This design was run with modified .lib files in place of the original ASAP7 PDK's. Gate delays, capacitances and power were changed (see the excerpt below), so these are not the results of the original ASAP7. The PDK's .lef, .gds and wire RC files are unchanged.

===== src/rtl/knn_result_streamer.sv =====
// Captures the KNN core's classification array on the rising edge of done and
// streams it out one result per valid/ready beat. Optional histogram: RESULT_HISTOGRAM_EN.
module knn_result_streamer #(
  parameter int unsigned  QUERY_DATA_POINTS = 8,
  parameter int unsigned  CLASSIFICATIONS   = 4,
  localparam int unsigned CW = $clog2(CLASSIFICATIONS),
  localparam int unsigned IW = $clog2(QUERY_DATA_POINTS),
  localparam int unsigned HW = $clog2(QUERY_DATA_POINTS + 1)
) (
  input  logic                               clk,
  input  logic                               reset,
  input  logic                               knn_done,
  input  logic [QUERY_DATA_POINTS-1:0][CW-1:0] classif,
  output logic                               out_valid,
  input  logic                               out_ready,
  output logic [IW-1:0]                      out_index,
  output logic [CW-1:0]                      out_class,
  output logic                               out_last,
  output logic                               busy,
  output logic                               overrun
`ifdef RESULT_HISTOGRAM_EN
  ,
  output logic [CLASSIFICATIONS-1:0][HW-1:0] class_count,
  output logic                               hist_valid
`endif
);

  localparam logic [IW-1:0] LAST_IDX = IW'(QUERY_DATA_POINTS - 1);

  typedef enum logic {
    S_IDLE,
    S_STREAM
  } state_e;

  state_e                              state_q, state_d;
  logic [QUERY_DATA_POINTS-1:0][CW-1:0] buf_q, buf_d;
  logic [IW-1:0]                       idx_q, idx_d;
  logic [CW-1:0]                       class_q, class_d;
  logic                                valid_q, valid_d;
  logic                                last_q, last_d;
  logic                                busy_q, busy_d;
  logic                                overrun_q, overrun_d;
  logic                                done_q;
  logic                                rise;
  logic                                accept;
  logic                                capture;

  assign rise   = knn_done & ~done_q;
  assign accept = valid_q & out_ready;

  // Next state; a rise coinciding with the final handshake starts a new capture.
  always_comb begin
    state_d   = state_q;
    buf_d     = buf_q;
    idx_d     = idx_q;
    overrun_d = overrun_q;
    capture   = 1'b0;
    case (state_q)
      S_IDLE: capture = rise;
      S_STREAM: begin
        if (accept && last_q) begin
          capture = rise;
          if (!rise) state_d = S_IDLE;
        end else begin
          if (accept) idx_d = idx_q + IW'(1);
          if (rise)   overrun_d = 1'b1;
        end
      end
      default: state_d = S_IDLE;
    endcase
    if (capture) begin
      buf_d   = classif;
      idx_d   = '0;
      state_d = S_STREAM;
    end
    valid_d = (state_d == S_STREAM);
    busy_d  = valid_d;
    last_d  = valid_d && (idx_d == LAST_IDX);
    class_d = buf_d[idx_d];
  end

  always_ff @(posedge clk or negedge reset) begin
    if (!reset) begin
      state_q   <= S_IDLE;
      buf_q     <= '0;
      idx_q     <= '0;
      class_q   <= '0;
      valid_q   <= 1'b0;
      last_q    <= 1'b0;
      busy_q    <= 1'b0;
      overrun_q <= 1'b0;
      done_q    <= 1'b0;
    end else begin
      state_q   <= state_d;
      buf_q     <= buf_d;
      idx_q     <= idx_d;
      class_q   <= class_d;
      valid_q   <= valid_d;
      last_q    <= last_d;
      busy_q    <= busy_d;
      overrun_q <= overrun_d;
      done_q    <= knn_done;
    end
  end

  assign out_valid = valid_q;
  assign out_index = idx_q;
  assign out_class = class_q;
  assign out_last  = last_q;
  assign busy      = busy_q;
  assign overrun   = overrun_q;

`ifdef RESULT_HISTOGRAM_EN
  logic [CLASSIFICATIONS-1:0][HW-1:0] cnt_q, cnt_d;
  logic                               hv_q, hv_d;

  // Counts accepted beats per class; a capture restarts the histogram.
  always_comb begin
    cnt_d = cnt_q;
    hv_d  = hv_q;
    if (capture) begin
      cnt_d = '0;
      hv_d  = 1'b0;
    end else if (accept) begin
      if (32'(class_q) < CLASSIFICATIONS) cnt_d[class_q] = cnt_q[class_q] + HW'(1);
      if (last_q) hv_d = 1'b1;
    end
  end

  always_ff @(posedge clk or negedge reset) begin
    if (!reset) begin
      cnt_q <= '0;
      hv_q  <= 1'b0;
    end else begin
      cnt_q <= cnt_d;
      hv_q  <= hv_d;
    end
  end

  assign class_count = cnt_q;
  assign hist_valid  = hv_q;
`endif

endmodule


===== config.mk =====
export PLATFORM = asap7
export DESIGN_NAME = knn_result_streamer
export DESIGN_NICKNAME = d
export VERILOG_FILES = /design/src/rtl/knn_result_streamer.sv
export SDC_FILE = /design/constraint.sdc
export NUM_CORES = 1
export LEC_CHECK = 0
export BUFFER_PORTS_ARGS = -buffer_cell BUFx4_ASAP7_75t_R
export CORE_ASPECT_RATIO = 0.5
export CORE_MARGIN = 2
export CORE_UTILIZATION = 50
export CORNER = TC
export DETAILED_ROUTE_END_ITERATION = 8
export PLACE_DENSITY = 0.79
export SYNTH_ARGS = -nofsm -noshare
export SYNTH_HDL_FRONTEND = slang
export SYNTH_SLANG_ARGS = --single-unit
export TC_NLDM_LIB_FILES = /design/modified/asap7sc7p5t_AO_RVT_TT_nldm_211120.lib /design/modified/asap7sc7p5t_INVBUF_RVT_TT_nldm_220122.lib /design/modified/asap7sc7p5t_OA_RVT_TT_nldm_211120.lib /design/modified/asap7sc7p5t_SIMPLE_RVT_TT_nldm_211120.lib /design/modified/asap7sc7p5t_SEQ_RVT_TT_nldm_220123.lib

===== constraint.sdc =====
# times in ps, capacitances in fF
create_clock -name clk -period 200 [get_ports clk]
set_input_delay 60 -clock clk [delete_from_list [all_inputs] [get_ports clk]]
set_output_delay 60 -clock clk [all_outputs]
set_load 0.5 [all_outputs]

===== asap7_excerpts/config.mk =====
# Some lines of asap7/config.mk
# A value set with ?= is a default, which the design's own settings replace.
export DONT_USE_CELLS          = *x1p*_ASAP7* *xp*_ASAP7*
export DONT_USE_CELLS          += SDF* ICG*
export IO_PLACER_H             ?= M4
export IO_PLACER_V             ?= M5
export MIN_ROUTING_LAYER       ?= M2
export MIN_CLK_ROUTING_LAYER   ?= M4
export MAX_ROUTING_LAYER       ?= M7

===== asap7_excerpts/tech.lef =====
# Some lines of asap7/lef/asap7_tech_1x_201209.lef
LAYER M2
  TYPE ROUTING ;
  DIRECTION HORIZONTAL ;
  WIDTH 0.018 ;
  PITCH 0.045 0.036 ;
END M2
LAYER M3
  TYPE ROUTING ;
  DIRECTION VERTICAL ;
  PITCH 0.036 ;
  WIDTH 0.018 ;
END M3
LAYER M4
  TYPE ROUTING ;
  DIRECTION HORIZONTAL ;
  PITCH 0.048 ;
  WIDTH 0.024 ;
END M4
LAYER M5
  TYPE ROUTING ;
  DIRECTION VERTICAL ;
  PITCH 0.048 ;
  WIDTH 0.024 ;
END M5
LAYER M6
  TYPE ROUTING ;
  DIRECTION HORIZONTAL ;
  PITCH 0.064 ;
  WIDTH 0.032 ;
END M6
LAYER M7
  TYPE ROUTING ;
  DIRECTION VERTICAL ;
  PITCH 0.064 ;
  WIDTH 0.032 ;
  TYPE ROUTING ;
  DIRECTION VERTICAL ;
END M7
# Some lines of asap7/lef/asap7sc7p5t_28_R_1x_220121a.lef
SITE asap7sc7p5t
  CLASS CORE ;
  SIZE 0.054 BY 0.270 ;
END asap7sc7p5t

===== asap7_excerpts/setRC.tcl =====
# Some lines of asap7/setRC.tcl
# Resistance in kohm and capacitance in fF, per um of wire. Final timing uses extracted values instead.
set_layer_rc -layer M2 -resistance 4.62311E-02 -capacitance 1.84542E-01
set_layer_rc -layer M3 -resistance 3.63251E-02 -capacitance 1.53955E-01
set_layer_rc -layer M4 -resistance 2.03083E-02 -capacitance 1.89434E-01
set_layer_rc -layer M5 -resistance 1.93005E-02 -capacitance 1.71593E-01
set_layer_rc -layer M6 -resistance 1.18619E-02 -capacitance 1.76146E-01
set_layer_rc -layer M7 -resistance 1.25311E-02 -capacitance 1.47030E-01
set_wire_rc -signal -resistance 3.23151E-02 -capacitance 1.73323E-01
set_wire_rc -clock -resistance 5.13971E-02 -capacitance 1.44549E-01

===== asap7_excerpts/modified/cells.lib =====
/* modified .lib (not the original values) */
/* Excerpt of the modified library that the flow read. It holds, for a selection of cell families,
   the type with the most total area after synthesis of the first run. Some cells of the worst setup
   path after synthesis of the first run are included. Some of that path's arcs have their delay
   table, with only the index points near the path's slews and loads. Of an arc's conditions, only
   those that set its delay on the path are kept. Further tables are examples, with their first few
   index points only. All files have the units and conditions of the first. Other cells, attributes
   and tables are omitted. */
/* /design/modified/asap7sc7p5t_AO_RVT_TT_nldm_211120.lib (modified) */
library (asap7sc7p5t_AO_RVT_TT_nldm_211120) {
  delay_model : table_lookup;
  capacitive_load_unit (1,ff);
  leakage_power_unit : "1pW";
  time_unit : "1ps";
  voltage_unit : "1V";
  nom_voltage : 0.7;
  lu_table_template (delay_template_7x7_x1) {
    variable_1 : input_net_transition;
    variable_2 : total_output_net_capacitance;
  }
  cell (AO21x1_ASAP7_75t_R) {
    area : 0.08748;
    leakage_power () {
      value : 50.9599;
    }
    pin (Y) {
      direction : output;
      function : "(A1 * A2) + (B)";
    }
    pin (A1) {
      direction : input;
      capacitance : 0.66167;
    }
    pin (A2) {
      direction : input;
      capacitance : 0.678324;
    }
    pin (B) {
      direction : input;
      capacitance : 0.679177;
    }
  }
  cell (AO32x1_ASAP7_75t_R) {
    area : 0.11664;
    pin (Y) {
      direction : output;
      function : "(A1 * A2 * A3) + (B1 * B2)";
      timing () {
        related_pin : "A3";
        timing_sense : positive_unate;
        timing_type : combinational;
        when : "(A1 * A2 * B1 * !B2)";
        cell_rise (delay_template_7x7_x1) {
          index_1 ("10, 20");
          index_2 ("0.72, 1.44, 2.88");
          values ( \
            "16.1038, 18.6248, 22.9742", \
            "17.2849, 19.801, 24.1549" \
          );
        }
      }
    }
    pin (A1) {
      direction : input;
      capacitance : 0.597855;
    }
    pin (A2) {
      direction : input;
      capacitance : 0.496078;
    }
    pin (A3) {
      direction : input;
      capacitance : 0.553739;
    }
    pin (B1) {
      direction : input;
      capacitance : 0.527231;
    }
    pin (B2) {
      direction : input;
      capacitance : 0.477348;
    }
  }
}
/* /design/modified/asap7sc7p5t_INVBUF_RVT_TT_nldm_220122.lib (modified) */
library (asap7sc7p5t_INVBUF_RVT_TT_nldm_211120) {
  lu_table_template (delay_template_7x7_x1) {
    variable_1 : input_net_transition;
    variable_2 : total_output_net_capacitance;
  }
  cell (BUFx12f_ASAP7_75t_R) {
    area : 0.26244;
    leakage_power () {
      value : 384.716;
    }
    pin (Y) {
      direction : output;
      function : "A";
      timing () {
        related_pin : "A";
        timing_sense : positive_unate;
        timing_type : combinational;
        cell_rise (delay_template_7x7_x1) {
          index_1 ("10, 20");
          index_2 ("5.76, 11.52, 23.04");
          values ( \
            "14.9257, 17.2014, 21.1627", \
            "17.7707, 20.0355, 23.9996" \
          );
        }
      }
    }
    pin (A) {
      direction : input;
      capacitance : 2.95203;
    }
  }
  cell (INVx1_ASAP7_75t_R) {
    area : 0.04374;
    leakage_power () {
      value : 24.0446;
    }
    pin (Y) {
      direction : output;
      function : "!A";
    }
    pin (A) {
      direction : input;
      capacitance : 0.638526;
    }
  }
  cell (INVx8_ASAP7_75t_R) {
    area : 0.1458;
    pin (Y) {
      direction : output;
      function : "!A";
      timing () {
        related_pin : "A";
        timing_sense : negative_unate;
        timing_type : combinational;
        cell_fall (delay_template_7x7_x1) {
          index_1 ("10, 20");
          index_2 ("5.76, 11.52");
          values ( \
            "7.71389, 10.3295", \
            "10.0465, 13.4598" \
          );
        }
      }
    }
    pin (A) {
      direction : input;
      capacitance : 4.74889;
    }
  }
}
/* /design/modified/asap7sc7p5t_OA_RVT_TT_nldm_211120.lib (modified) */
library (asap7sc7p5t_OA_RVT_TT_nldm_211120) {
  lu_table_template (delay_template_7x7_x1) {
    variable_1 : input_net_transition;
    variable_2 : total_output_net_capacitance;
  }
  power_lut_template (power_template_7x7_x1) {
    variable_1 : input_transition_time;
    variable_2 : total_output_net_capacitance;
  }
  cell (OA21x2_ASAP7_75t_R) {
    area : 0.10206;
    leakage_power () {
      value : 120.919;
    }
    pin (Y) {
      direction : output;
      function : "(A1 * B) + (A2 * B)";
      timing () {
        related_pin : "A1";
        timing_sense : positive_unate;
        timing_type : combinational;
        cell_rise (delay_template_7x7_x1) {
          index_1 ("5, 10");
          index_2 ("1.44, 2.88");
          values ( \
            "19.9832, 23.4771", \
            "21.424, 24.9156" \
          );
        }
      }
      internal_power () {
        related_pin : "B";
        when : "(!A1 * A2)";
        rise_power (power_template_7x7_x1) {
          index_1 ("5, 10, 20");
          index_2 ("1.44, 2.88, 5.76");
          values ( \
            "0.139022, 0.14574, 0.152556", \
            "0.136058, 0.142574, 0.149564", \
            "0.132709, 0.135725, 0.143317" \
          );
        }
      }
    }
    pin (A1) {
      direction : input;
      capacitance : 0.721089;
    }
    pin (A2) {
      direction : input;
      capacitance : 0.760358;
    }
    pin (B) {
      direction : input;
      capacitance : 0.74445;
    }
  }
}
/* /design/modified/asap7sc7p5t_SIMPLE_RVT_TT_nldm_211120.lib (modified) */
library (asap7sc7p5t_SIMPLE_RVT_TT_nldm_211120) {
  lu_table_template (delay_template_7x7_x1) {
    variable_1 : input_net_transition;
    variable_2 : total_output_net_capacitance;
  }
  power_lut_template (power_template_7x7_x1) {
    variable_1 : input_transition_time;
    variable_2 : total_output_net_capacitance;
  }
  cell (AND2x2_ASAP7_75t_R) {
    area : 0.08748;
    leakage_power () {
      value : 98.8588;
    }
    pin (Y) {
      direction : output;
      function : "(A * B)";
    }
    pin (A) {
      direction : input;
      capacitance : 0.550992;
    }
    pin (B) {
      direction : input;
      capacitance : 0.600007;
    }
  }
  cell (AND5x1_ASAP7_75t_R) {
    area : 0.11664;
    pin (Y) {
      direction : output;
      function : "(A * B * C * D * E)";
      timing () {
        related_pin : "D";
        timing_sense : positive_unate;
        timing_type : combinational;
        cell_rise (delay_template_7x7_x1) {
          index_1 ("20, 40");
          index_2 ("5.76, 11.52");
          values ( \
            "34.6735, 47.6211", \
            "36.366, 49.3121" \
          );
        }
      }
    }
    pin (A) {
      direction : input;
      capacitance : 0.587618;
    }
    pin (B) {
      direction : input;
      capacitance : 0.533135;
    }
    pin (C) {
      direction : input;
      capacitance : 0.532077;
    }
    pin (D) {
      direction : input;
      capacitance : 0.533717;
    }
    pin (E) {
      direction : input;
      capacitance : 0.575727;
    }
  }
  cell (NAND2x1_ASAP7_75t_R) {
    area : 0.08748;
    leakage_power () {
      value : 38.3189;
    }
    pin (Y) {
      direction : output;
      function : "(!A) + (!B)";
      timing () {
        related_pin : "A";
        timing_sense : negative_unate;
        timing_type : combinational;
        cell_rise (delay_template_7x7_x1) {
          index_1 ("5, 10, 20");
          index_2 ("0.72, 1.44");
          values ( \
            "9.44316, 12.1406", \
            "11.0042, 13.7901", \
            "14.3331, 17.0666" \
          );
        }
      }
      internal_power () {
        related_pin : "B";
        rise_power (power_template_7x7_x1) {
          index_1 ("5, 10");
          index_2 ("0.72, 1.44");
          values ( \
            "0.122154, 0.127013", \
            "0.117348, 0.121155" \
          );
        }
      }
    }
    pin (A) {
      direction : input;
      capacitance : 1.27734;
    }
    pin (B) {
      direction : input;
      capacitance : 1.27753;
    }
  }
  cell (NOR2x1_ASAP7_75t_R) {
    area : 0.08748;
    leakage_power () {
      value : 42.6727;
    }
    pin (Y) {
      direction : output;
      function : "(!A * !B)";
      timing () {
        related_pin : "A";
        timing_sense : negative_unate;
        timing_type : combinational;
        cell_rise (delay_template_7x7_x1) {
          index_1 ("5, 10");
          index_2 ("0.72, 1.44");
          values ( \
            "7.97669, 10.388", \
            "9.26898, 11.6994" \
          );
        }
      }
    }
    pin (A) {
      direction : input;
      capacitance : 1.50204;
    }
    pin (B) {
      direction : input;
      capacitance : 1.52577;
    }
  }
  cell (OR2x2_ASAP7_75t_R) {
    area : 0.08748;
    pin (Y) {
      direction : output;
      function : "(A) + (B)";
      timing () {
        related_pin : "B";
        timing_sense : positive_unate;
        timing_type : combinational;
        cell_rise (delay_template_7x7_x1) {
          index_1 ("5, 10, 20");
          index_2 ("2.88, 5.76, 11.52");
          values ( \
            "16.8112, 21.619, 30.7911", \
            "18.2005, 23.0032, 32.1808", \
            "20.7753, 25.5646, 34.5777" \
          );
        }
      }
    }
    pin (A) {
      direction : input;
      capacitance : 0.496583;
    }
    pin (B) {
      direction : input;
      capacitance : 0.510349;
    }
  }
  cell (OR3x1_ASAP7_75t_R) {
    area : 0.08748;
    leakage_power () {
      value : 77.0535;
    }
    pin (Y) {
      direction : output;
      function : "(A) + (B) + (C)";
    }
    pin (A) {
      direction : input;
      capacitance : 0.579679;
    }
    pin (B) {
      direction : input;
      capacitance : 0.542001;
    }
    pin (C) {
      direction : input;
      capacitance : 0.542281;
    }
  }
  cell (TIEHIx1_ASAP7_75t_R) {
    area : 0.04374;
    leakage_power () {
      value : 0.385807;
    }
    pin (H) {
      direction : output;
      function : "1";
    }
  }
  cell (XNOR2x1_ASAP7_75t_R) {
    area : 0.17496;
    leakage_power () {
      value : 151.026;
    }
    pin (Y) {
      direction : output;
      function : "(A * B) + (!A * !B)";
      timing () {
        related_pin : "B";
        timing_sense : positive_unate;
        timing_type : combinational;
        when : "A";
        cell_rise (delay_template_7x7_x1) {
          index_1 ("10, 20");
          index_2 ("0.72, 1.44, 2.88");
          values ( \
            "18.2548, 20.1042, 23.2646", \
            "20.3176, 22.1232, 25.293" \
          );
        }
      }
    }
    pin (A) {
      direction : input;
      capacitance : 2.05141;
    }
    pin (B) {
      direction : input;
      capacitance : 2.04707;
    }
  }
}
/* /design/modified/asap7sc7p5t_SEQ_RVT_TT_nldm_220123.lib (modified) */
library (asap7sc7p5t_SEQ_RVT_TT_nldm_220123) {
  lu_table_template (delay_template_7x7) {
    variable_1 : input_net_transition;
    variable_2 : total_output_net_capacitance;
  }
  power_lut_template (passive_power_template_7x1) {
    variable_1 : input_transition_time;
  }
  cell (DFFASRHQNx1_ASAP7_75t_R) {
    area : 0.37908;
    leakage_power () {
      value : 144.278;
    }
    pin (QN) {
      direction : output;
      function : "IQN";
      timing () {
        related_pin : "CLK";
        timing_sense : non_unate;
        timing_type : rising_edge;
        cell_fall (delay_template_7x7) {
          index_1 ("5, 10, 20");
          index_2 ("2.88, 5.76");
          values ( \
            "57.8058, 69.355", \
            "59.293, 70.8421", \
            "62.1833, 73.7344" \
          );
        }
      }
    }
    pin (CLK) {
      direction : input;
      capacitance : 0.661946;
      internal_power () {
        when : "(!D * !RESETN * !SETN * !QN)";
        rise_power (passive_power_template_7x1) {
          index_1 ("5, 10");
          values ( \
            "0.160208, 0.158465" \
          );
        }
      }
    }
    pin (D) {
      direction : input;
      capacitance : 0.803201;
    }
    pin (RESETN) {
      direction : input;
      capacitance : 1.0579;
    }
    pin (SETN) {
      direction : input;
      capacitance : 1.54361;
    }
    ff (IQN,IQNN) {
      clear : "!SETN";
      clocked_on : "CLK";
      next_state : "!D";
      preset : "!RESETN";
    }
  }
}

# results with the modified .lib
# Use of the excerpt's cells after synthesis of the first run
[synth_cells_by_type]
columns = ["lib_cell", "n", "area_um2"]
rows = [
  ["DFFASRHQNx1", 25, 9.477],
  ["OA21x2", 24, 2.449],
  ["NAND2x1", 14, 1.225],
  ["NOR2x1", 9, 0.787],
  ["AO21x1", 5, 0.437],
  ["OR3x1", 4, 0.350],
  ["AND2x2", 3, 0.262],
  ["BUFx12f", 1, 0.262],
  ["OR2x2", 3, 0.262],
  ["AO32x1", 2, 0.233],
  ["INVx1", 5, 0.219],
  ["XNOR2x1", 1, 0.175],
  ["INVx8", 1, 0.146],
  ["AND5x1", 1, 0.117],
  ["TIEHIx1", 1, 0.044],
  ["types not in the excerpt (17)", 25, 2.858],
  ["total", 124, 19.304],
]

# Cell delays on the worst setup path before layout of the first run
# Ideal clock, no wire load.
[synth_launch]
kind = "reg2reg"
launch_clk_at_ps = 0.0
[synth_arcs]
columns = ["lib_cell", "arc", "edges", "input_transition_ps", "fanout", "output_load_fF", "cell_delay_ps"]
rows = [
  ["DFFASRHQNx1", "CLK -> QN", "rise -> fall", 0.0, 4, 5.65, 67.4],
  ["INVx3", "A -> Y", "fall -> rise", 48.0, 5, 3.64, 20.2],
  ["AND5x1", "D -> Y", "rise -> rise", 23.0, 1, 2.03, 26.6],
  ["XNOR2x1", "B -> Y", "rise -> rise", 15.3, 1, 0.51, 18.8],
  ["OR2x2", "B -> Y", "rise -> rise", 13.7, 1, 2.95, 19.3],
  ["BUFx12f", "A -> Y", "rise -> rise", 13.7, 5, 11.24, 18.1],
  ["INVx8", "A -> Y", "rise -> fall", 12.2, 6, 6.52, 8.6],
  ["NAND2x1", "A -> Y", "fall -> rise", 9.1, 1, 0.55, 10.1],
  ["AO32x1", "A3 -> Y", "rise -> rise", 11.0, 1, 0.80, 16.5],
]
[synth_path_end]
arrival_ps = 205.6
required_time_ps = 183.7
path_slack_ps = -21.9

# results with the modified .lib
==> results of run 1 <==
state kept, by name, summed over array words and instances (netlist names):
register   cells
out_index      3
buf_q         16
busy           1
overrun        1
out_last       1
out_class      2
done_q         1
cell families after synthesis:
logic type                count (synthesis)
AOI/OAI and AO/OA                        40
DFF                                      25
other                                     1
xor gates and xnor gates                  2
and+or+nand+nor                          39
buffers and inverters                    17
cells in the mapped netlist:
library cell,n
OAI21x1,4
TIEHIx1,1
NAND2x2,1
INVx8,1
AOI21x1,3
OR3x1,4
AND4x1,1
OA21x2,24
BUFx4f,1
NOR2x2,1
AND5x1,1
BUFx3,1
NOR2x1,9
BUFx6f,1
INVx5,1
INVx1,5
NOR3x1,1
INVx3,1
AND4x2,1
OA211x2,1
NAND2x1,14
AND2x2,3
BUFx12f,1
XNOR2x1,1
AO21x1,5
INVx2,2
XNOR2x2,1
DFFASRHQNx1,25
BUFx2,3
AO31x2,1
AO32x1,2
OR2x2,3
metal layers:
metal / vias to the layer above / share of wire [%]
M2: 808 / 37
M3: 110 / 47
M5: 0 / 2.9
M4: 19 / 13
M7: - / 0
M6: 0 / 0
M1: 562 / -
final cells by class:
type	count	area share, %
tie cells	25	3.89
clock buffers	4	1.04
well taps	30	3.12
inverters	10	2.44
multi-input cells	85	33.4
flip-flops and latches	25	33.7
repair buffers	60	22.4
worst max-delay path: cells and delay by family, from the launching register on:
kind | cells | cell delay (ps)
AND/OR/NAND/NOR | 2 | 39
flip-flops | 1 | 68
buffers and inverters | 1 | 28
AO/OA/AOI/OAI | 4 | 77
per-stage QoR:
stage | util, % | setup TNS, ps | total power [W] | instances | setup slack (ps)
floorplan | - | -64.4 | 0.000614 | 148 | -18.9
global placement | 72.7 | -508 | 0.000727 | 221 | -33.8
detailed placement | 72.7 | -524 | 0.000734 | 221 | -37.6
CTS | 78.1 | -227 | 0.000881 | 236 | -25.7
global route | 79.8 | -339 | 0.000933 | 239 | -32.7
finish | 79.8 | -302 | 0.000906 | 239 | -29.8
power by group:
| group | internal, W | switching, W | total (W) |
|---|---|---|---|
| registers | 0.000146 | 0.0000500 | 0.000196 |
| logic | 0.000308 | 0.000327 | 0.000635 |
| clock network | 0.0000179 | 0.0000568 | 0.0000748 |
| total | 0.000472 | 0.000434 | 0.000906 |
what timing repair did:
item	4_1_cts	5_1_grt
pin swaps	4	1
setup buffers	8	2
gates cloned	3	1
endpoints found under the setup margin	26	28
gates resized for setup	16	9
final timing paths:
kind / start / end / slack [ps] / cells past startpoint
min: reset / buf_q[6]$_DFF_PN0_ / 15 / 1
max: busy$_DFF_PN0_ / out_class[1]$_DFF_PN0_ / -30 / 7
max in group asynchronous: reset / out_class[1]$_DFF_PN0_ / 158 / 1
min in group clk: knn_done / done_q$_DFF_PN0_ / 26 / 2
max reg2reg: busy$_DFF_PN0_ / out_class[1]$_DFF_PN0_ / -30 / 7
min reg2reg: buf_q[9]$_DFF_PN0_ / buf_q[9]$_DFF_PN0_ / 62 / 2
==> out/results.ini, run 1 <==
[status]
status = finished, violations left
violations = negative setup slack

[setup_path]
critPathArrivalTime_ps = 266
crit_type = register to register
critical_path_peak_fanout = 5
crit_chain = BUFx3, NOR3x1, AO31x2, NOR2x1, AO21x1, OAI21x1, AO32x1
cp_data_required_time_ps = 236
slowest_stage = DFFASRHQNx1
start_kind = register
cpPeakStageDelay_ps = 68
crit_path_end_kind = register

[floorplan]
die_h_microns = 8.39
start_util_pct = 54.8
die_area_sq_um = 107
fp-row-count = 15
core-area_sq_um = 35.2
fp.dieW_microns = 12.8
io_pins = 29

[placement]
place_area_sq_um = 25.6
port_buffers = 28
dp_hpwl_microns = 305
finalWeightedCongestion = 0.538

[routing]
wl_m3_microns = 206
wl_m4_microns = 58
drt-initial-drc-count = 55
drc = 0
vias = 1499
dr.pass1.iters = 2
ant_nets = 0
vias_per_cell = 6.27
drt-total-wl_microns = 442
wl_per_cell_microns = 1.85
m2_length_microns = 164

[synthesis]
yosys.area_share.adder_pct = 0
yosys.area_share.simple_pct = 19.0
synthDistinctLibCells = 32
yosysSeqAreaShare_pct = 49.1
yosys.area.top_type = DFFASRHQNx1
synth_compound_area_share_pct = 22.2
synth_comb_area_leader = compound AO/OA/AOI/OAI gates
syn_inst = 124
netlist_area_sq_um = 19.3
yosys_register_bits = 25
synthTopCellsByArea = DFFASRHQNx1, OA21x2, NAND2x1, NOR2x1, OAI21x1
synth_xor_xnor_area_share_pct = 1.74
syn_avg_cell_area_sq_um = 0.156
yosysTopAreaCellShare_pct = 49.1
yosysWarnings = 1

[clock_tree]
path_clk_slew_ps = 48
cts_buffers = 3
htreeDepth = 1
insertion_delay_ps = 51
clock_path_buffers = 2
cts_tree = built
root_buffer = BUFx2
cts.sinks = 25
hold_buffers = 0

[global_route]
grt_pass1_vias = 1289
grt_use_m2_pct = 10.5
grt_max_degree = 26
m3_usage_pct = 9.33
gr-usage-m4_pct = 2.34
grt_pass1_wl_microns = 654
grt_use_total_pct = 4.81
busiest_layer = M2
grt_remaining_overflow = 0

[sta]
finClkSkew_ps = 7.27
holdWs_ps = 15.3
final_hold_viol_count = 0
relSlewSlack_pct = 76.6
period_needed_ps = 230
post-route-period-util_pct = 115
fmax_mhz = 4350
slew_violations = 0
final-setup-viol-count = 23
setup_ws_ps = -29.8
tightest_slew_ps = 74.8
rsz0062_at_grt = true

[worst_hold_path]
hp-class = input port to asynchronous set/reset pin

[finish]
multi_input_area_sq_um = 9.37
final_cell_mix = DFFASRHQNx1, TIEHIx1, BUFx3
drive_gt1_share_pct = 54.1
diodes = 0
nFillCells = 175
syn_to_final_growth_pct = 45.5
final_nets = 230
register_area_sq_um = 9.48
design_area_sq_um = 28.1

[power_and_ir_drop]
irDropWorstVdd_mv = 11.8
power.leakage_nw = 12.7
powerDensity_nw_per_um2 = 32300

[job]
drv_cap = 0

No activity file was read; power rests on OpenSTA's default activity.
==> run 2: changes to the inputs <==
--- a/config.mk
+++ b/config.mk
@@ -5,13 +5,15 @@
 export SDC_FILE = /design/constraint.sdc
 export NUM_CORES = 1
 export LEC_CHECK = 0
+export ABC_AREA = 1
 export BUFFER_PORTS_ARGS = -buffer_cell BUFx4_ASAP7_75t_R
 export CORE_ASPECT_RATIO = 0.5
 export CORE_MARGIN = 2
-export CORE_UTILIZATION = 50
+export CORE_UTILIZATION = 60
 export CORNER = TC
 export DETAILED_ROUTE_END_ITERATION = 8
-export PLACE_DENSITY = 0.79
+export PLACE_DENSITY = 0.88
+export RECOVER_POWER = 100
 export SYNTH_ARGS = -nofsm -noshare
 export SYNTH_HDL_FRONTEND = slang
 export SYNTH_SLANG_ARGS = --single-unit
==> constraint.sdc (replaced) <==
# times in ps, capacitances in fF
create_clock -name clk -period 284 [get_ports clk]
set_input_delay 85.2 -clock clk [delete_from_list [all_inputs] [get_ports clk]]
set_output_delay 85.2 -clock clk [all_outputs]
set_load 0.5 [all_outputs]
# results with the modified .lib
==> run 2 against run 1 <==
  * The flow now finishes without violations
  * Count of clock-buffer cells in the layout is the same
  * Largest power group unchanged
  * First-iteration DRC count increased by 1.8%
  * Final cell count shrank 3.8%
  * Worst setup slack gained 56 ps
  * Non-clock buffer count shrank 27
  * Critical endpoint unchanged
  * Power shrank 40%
  * Combinational power down 43%
==> out/results.ini, run 2 <==
[status]
status = finished clean

[routing]
drt-total-wl_microns = 393
dr.pass1.iters = 2
ant_nets = 0
drt-initial-drc-count = 56
drc = 0
vias_per_cell = 6.26
wl_per_cell_microns = 1.71
vias = 1439

[worst_hold_path]
hp-class = input port to register
hold_depth = 1

[power_and_ir_drop]
seqPwrFrac_pct = 23.3
clock_power_share_pct = 9.7
power.switching_w = 0.000298
swShare_pct = 54.8
irDropWorstVdd_mv = 5.24
p_comb_share_pct = 67.0
p_int_w = 0.000245
power.total_w = 0.000543
power.leakage_nw = 8.16
powerDensity_nw_per_um2 = 21700

[synthesis]
synth_xor_xnor_area_share_pct = 0
synth_compound_area_share_pct = 27.3
synth_most_common_cell = AOI21x1
ys_async_sr_fraction_pct = 100
yosys.area_share.simple_pct = 14.3
yosys.area.top_type = DFFASRHQNx1
syn_inst = 148
yosysTopAreaCellShare_pct = 46.4
netlist_area_sq_um = 20.4
yosys.area_share.adder_pct = 0
yosys_register_bits = 25
synth.top_cells.by_count = AOI21x1, INVx1, DFFASRHQNx1
yosysSeqAreaShare_pct = 46.4
synthTopCellsByArea = DFFASRHQNx1, AOI21x1, INVx1, AND2x2, AO21x1
ys.flop_type = DFFASRHQNx1
yosysWarnings = 1
syn_avg_cell_area_sq_um = 0.138
synthDistinctLibCells = 21
synth_comb_area_leader = compound AO/OA/AOI/OAI gates

[finish]
diodes = 0
layout_commonest_cell = AOI21x1
register_area_sq_um = 9.48
final_nets = 223
largest_register_ffs = 16
final_cell_mix = AOI21x1, INVx1, BUFx4
multi_input_area_sq_um = 8.41
largest-register = buf_q
syn_to_final_growth_pct = 22.7
drive_gt1_share_pct = 26.2
nFillCells = 159
layoutNonFillerInstCount = 230

[clock_tree]
cts_buffers = 3
hold_buffers = 0
htreeDepth = 1
postCtsSetupBuffers = 0
clock_path_buffers = 2
root_buffer = BUFx2
cts_tree = built
cts.sinks = 25
path_clk_slew_ps = 45
insertion_delay_ps = 50
postCtsResizedCells = 0

[sta]
rsz0062_at_grt = false
finClkSkew_ps = 6.40
tightest_slew_ps = 133
final_hold_viol_count = 0
period_needed_ps = 258
final-setup-viol-count = 0
relSlewSlack_pct = 58.5
setup_total_negative_slack_ps = 0
slew_violations = 0
post-route-period-util_pct = 90.9
fmax_mhz = 3880

[global_route]
grt_remaining_overflow = 0
grt_use_total_pct = 4.92
grt_pass1_vias = 1296
grt_pass1_wl_microns = 646
grt_max_degree = 26

[setup_path]
crit_path_end_kind = register
rr_worst_depth = 8
crit_path_frequent_cell = AOI21x1
start_kind = register
slowest_stage = DFFASRHQNx1
crit_chain = INVx4, AOI21x1, NOR2x1, INVx8, AND3x1, OAI21x1, AND2x2, AOI21x1
critPathArrivalTime_ps = 294
cp_data_required_time_ps = 320
crit_type = register to register
critical_path_peak_fanout = 9
cpPeakStageDelay_ps = 76

[placement]
port_buffers = 28
finalWeightedCongestion = 0.570
dp_hpwl_microns = 319
place_inst = 226

[floorplan]
fp.dieW_microns = 12.2
die_area_sq_um = 99.5
start_util_pct = 66.2
io_pins = 29
fp-row-count = 14
core-area_sq_um = 30.8
die_h_microns = 8.12

[job]
drv_cap = 0

==> run 2: cell types whose count changed after synthesis, sizes merged, moves of 4 or more <==
cell   previous run  this run
AOI21             3        35
INV              10        34
OA21             24         0
AND3              0        10
NOR2             10         1
NAND2            15         7
AND2              3        10
AO21              5         9
==> run 2: cell type report <==
class / instances / area share [%]
Multi-Input combinational cell: 81 / 33.6
Tie cell: 25 / 4.37
Sequential cell: 25 / 37.8
Timing Repair Buffer: 33 / 13.1
Clock buffer: 4 / 1.16
Tap cell: 28 / 3.26
Inverter: 34 / 6.69
==> run 2: power by group through the flow <==
stage | sequential (W) | combinational [W] | clock, W
final | 0.000127 | 0.000364 | 0.0000524
after CTS | 0.000127 | 0.000372 | 0.0000521
after detailed placement | 0.000130 | 0.000371 | 0
after floorplan | 0.000127 | 0.000318 | 0
after global routing | 0.000129 | 0.000381 | 0.0000558
after global placement | 0.000128 | 0.000366 | 0
==> run 2: kinds of logic (layout without fill, tap and decap cells) <==
group	after synthesis	in the layout
compound gates	49	49
buf+inv	41	71
flops	25	25
other cells	1	25
simple gates	32	32
==> run 2: path summary, 6_finish.rpt <==
kind | from | slack [ps] | end
setup / recovery | out_last$_DFF_PN0_ | 26 | out_class[1]$_DFF_PN0_
hold / removal | knn_done | 39 | done_q$_DFF_PN0_
setup reg to reg | out_last$_DFF_PN0_ | 26 | out_class[1]$_DFF_PN0_
hold reg to reg | buf_q[6]$_DFF_PN0_ | 44 | buf_q[6]$_DFF_PN0_
max in group asynchronous | reset | 199 | done_q$_DFF_PN0_
min in group asynchronous | reset | 51 | buf_q[12]$_DFF_PN0_
==> run 2: metrics by stage <==
step | hold slack (ps) | area, sq um | setup slack [ps] | utilization [%]
floorplan | 44.5 | 21.5 | 43.7 | -
global placement | 45.6 | 25.0 | 27.6 | 81.0
detailed placement | 46.7 | 25.0 | 25.4 | 81.0
CTS | 38.2 | 25.3 | 25.5 | 81.9
global route | 35.7 | 25.0 | 17.8 | 81.3
finish | 38.6 | 25.0 | 25.9 | 81.3
==> run 2: critical path, delay by kind of cell (launching register included) <==
family	cells	cell delay (ps)
simple gates	3	84
flops	1	76
compound gates	3	46
buf+inv	2	32
==> run 2: metal layers <==
| layer | wire (microns) | up-vias | track usage, % |
|---|---|---|---|
| M2 | 169 | 772 | 12.1 |
| M5 | 12 | 0 | 0.956 |
| M1 | - | 552 | - |
| M3 | 166 | 99 | 8.62 |
| M6 | 0 | 0 | 0 |
| M7 | 0 | - | 0 |
| M4 | 44 | 16 | 2.36 |
==> run 3: changes to the inputs <==
--- a/config.mk
+++ b/config.mk
@@ -9,10 +9,10 @@
 export BUFFER_PORTS_ARGS = -buffer_cell BUFx4_ASAP7_75t_R
 export CORE_ASPECT_RATIO = 0.5
 export CORE_MARGIN = 2
-export CORE_UTILIZATION = 60
+export CORE_UTILIZATION = 56
 export CORNER = TC
 export DETAILED_ROUTE_END_ITERATION = 8
-export PLACE_DENSITY = 0.88
+export PLACE_DENSITY = 0.83
 export RECOVER_POWER = 100
 export SYNTH_ARGS = -nofsm -noshare
 export SYNTH_HDL_FRONTEND = slang
==> constraint.sdc (replaced) <==
# times in ps, capacitances in fF
create_clock -name clk -period 250 [get_ports clk]
set_input_delay 75 -clock clk [delete_from_list [all_inputs] [get_ports clk]]
set_output_delay 75 -clock clk [all_outputs]
set_load 0.5 [all_outputs]
# results with the modified .lib
==> run 3 against run 2 <==
  * Critical path type is now register to primary output
  * Global-route usage decreased by 0.068 points
  * Critical path depth decreased by 6
  * Largest cell class unchanged
  * Hold slack got worse by 9.7 ps
  * Die area increased by 4.2%
  * Sequential share of layout area decreased by 0.80 points
  * Clock skew decreased by 0.13 ps
  * Final cell count increased by 3.9%
  * Highest routed layer unchanged
==> out/results.ini, run 3 (synthesis results as in run 2) <==
[finish]
syn_to_final_growth_pct = 25.4
nFillCells = 196
largest_register_ffs = 16
final_cell_mix = AOI21x1, INVx1, BUFx4
design_area_sq_um = 25.6
largest-register = buf_q
final_nets = 230
layout_commonest_cell = AOI21x1
layoutNonFillerInstCount = 239
diodes = 0
drive_gt1_share_pct = 28.2

[power_and_ir_drop]
swShare_pct = 54.1
power.leakage_nw = 8.47
p_comb_share_pct = 68.0
p_int_w = 0.000288
irDropWorstVdd_mv = 7.23
power.switching_w = 0.000339
clock_power_share_pct = 9.3
seqPwrFrac_pct = 22.7
powerDensity_nw_per_um2 = 24500

[setup_path]
slowest_stage = DFFASRHQNx1
startpoint = busy$_DFF_PN0_
crit_type = register to primary output
crit_path_end_kind = primary output
cp_data_required_time_ps = 175
rr_worst_depth = 9
worst-path-stages = 2
reg2reg_to = out_class[1]$_DFF_PN0_
critical_path_peak_fanout = 5
r2r_start = out_last$_DFF_PN0_
crit_end = out_valid
critPathArrivalTime_ps = 170
rrSetupSlack_ps = 5
crit_chain = INVx1, BUFx4
crit_buf_inv = 2
cpPeakStageDelay_ps = 65
crit_family = flip-flops
start_kind = register

[floorplan]
fp.dieW_microns = 12.5
fp-row-count = 15
die_area_sq_um = 104
start_util_pct = 59.4
die_h_microns = 8.27
io_pins = 29
core-area_sq_um = 34.3

[job]
drv_cap = 0

[sta]
final_hold_viol_count = 0
period_needed_ps = 245
relSlewSlack_pct = 58.3
fmax_mhz = 4070
final-setup-viol-count = 0
rsz0062_at_grt = false
setup_total_negative_slack_ps = 0
post-route-period-util_pct = 98.2
finClkSkew_ps = 6.27
slew_violations = 0
tightest_slew_ps = 134

[routing]
ant_nets = 0
vias = 1475
wl_per_cell_microns = 1.67
m2_length_microns = 156
wl_m3_microns = 171
vias_per_cell = 6.17
drc = 0
drt-total-wl_microns = 398
dr.pass1.iters = 2
wl_m4_microns = 48
drt-initial-drc-count = 82
dr.max_layer_used = M5

[global_route]
grt_remaining_overflow = 0
grt_pass1_vias = 1376
grt_use_total_pct = 4.85
grt_pass1_wl_microns = 656
grt_max_degree = 26

[placement]
port_buffers = 28
place_area_sq_um = 25.5
dp_hpwl_microns = 333
finalWeightedCongestion = 0.566
place_inst = 234

[clock_tree]
cts_buffers = 3
path_clk_slew_ps = 46
root_buffer = BUFx2
cts.sinks = 25
htreeDepth = 1
cts_tree = built
clock_path_buffers = 2
insertion_delay_ps = 49

[status]
status = finished clean

[worst_hold_path]
hp-class = input port to register

==> run 3: cell type report <==
cell class,instances,area [sq um],area share [%]
Clock buffer,4,0.292,1.14
Tie cell,25,1.09,4.27
Tap cell,30,0.875,3.42
Multi-Input combinational cell,81,8.40,32.8
Inverter,34,1.68,6.55
Timing Repair Buffer,40,3.78,14.8
Sequential cell,25,9.48,37.0
==> run 3: what timing repair did <==
action | 4_1_cts | 5_1_grt
setup endpoints to repair | 0 | 2
setup buffers | 0 | 1
gates resized for setup | 0 | 0
hold buffers | 0 | 0
==> run 3: how the worst min path moves through the flow <==
| stage | startpoint | endpoint | slack (ps) | cells past startpoint |
|---|---|---|---|---|
| 2_1_floorplan | buf_q[6]$_DFF_PN0_ | buf_q[6]$_DFF_PN0_ | 44 | 1 |
| 3_3_place_gp | buf_q[7]$_DFF_PN0_ | buf_q[7]$_DFF_PN0_ | 45 | 1 |
| 3_5_place_dp | buf_q[4]$_DFF_PN0_ | buf_q[4]$_DFF_PN0_ | 46 | 1 |
| 4_1_cts | knn_done | done_q$_DFF_PN0_ | 28 | 1 |
| 5_1_grt | knn_done | done_q$_DFF_PN0_ | 27 | 1 |
| 6_report | knn_done | done_q$_DFF_PN0_ | 29 | 1 |
==> run 3: metrics by stage <==
stage | util [%] | hold slack (ps) | setup slack [ps] | total power, W
finish | 74.5 | 29.0 | 4.59 | 0.000626
global route | 74.5 | 26.5 | 0.262 | 0.000656
CTS | 75.2 | 28.2 | 0.518 | 0.000636
detailed placement | 74.4 | 46.1 | 10.6 | 0.000578
global placement | 74.4 | 45.3 | 13.4 | 0.000572
floorplan | - | 44.5 | 19.1 | 0.000505
==> run 3: power groups by stage <==
stage	sequential (W)	combinational (W)	clock [W]
final	0.000143	0.000426	0.0000582
after global routing	0.000145	0.000448	0.0000628
after CTS	0.000144	0.000433	0.0000597
after detailed placement	0.000147	0.000432	0
after global placement	0.000146	0.000426	0
after floorplan	0.000144	0.000361	0
==> run 3: layer usage <==
metal | global-route usage (%) | vias up
M3 | 8.27 | 91
M7 | 0 | -
M6 | 0 | 0
M4 | 2.36 | 18
M2 | 11.8 | 800
M1 | - | 566
M5 | 1.42 | 0
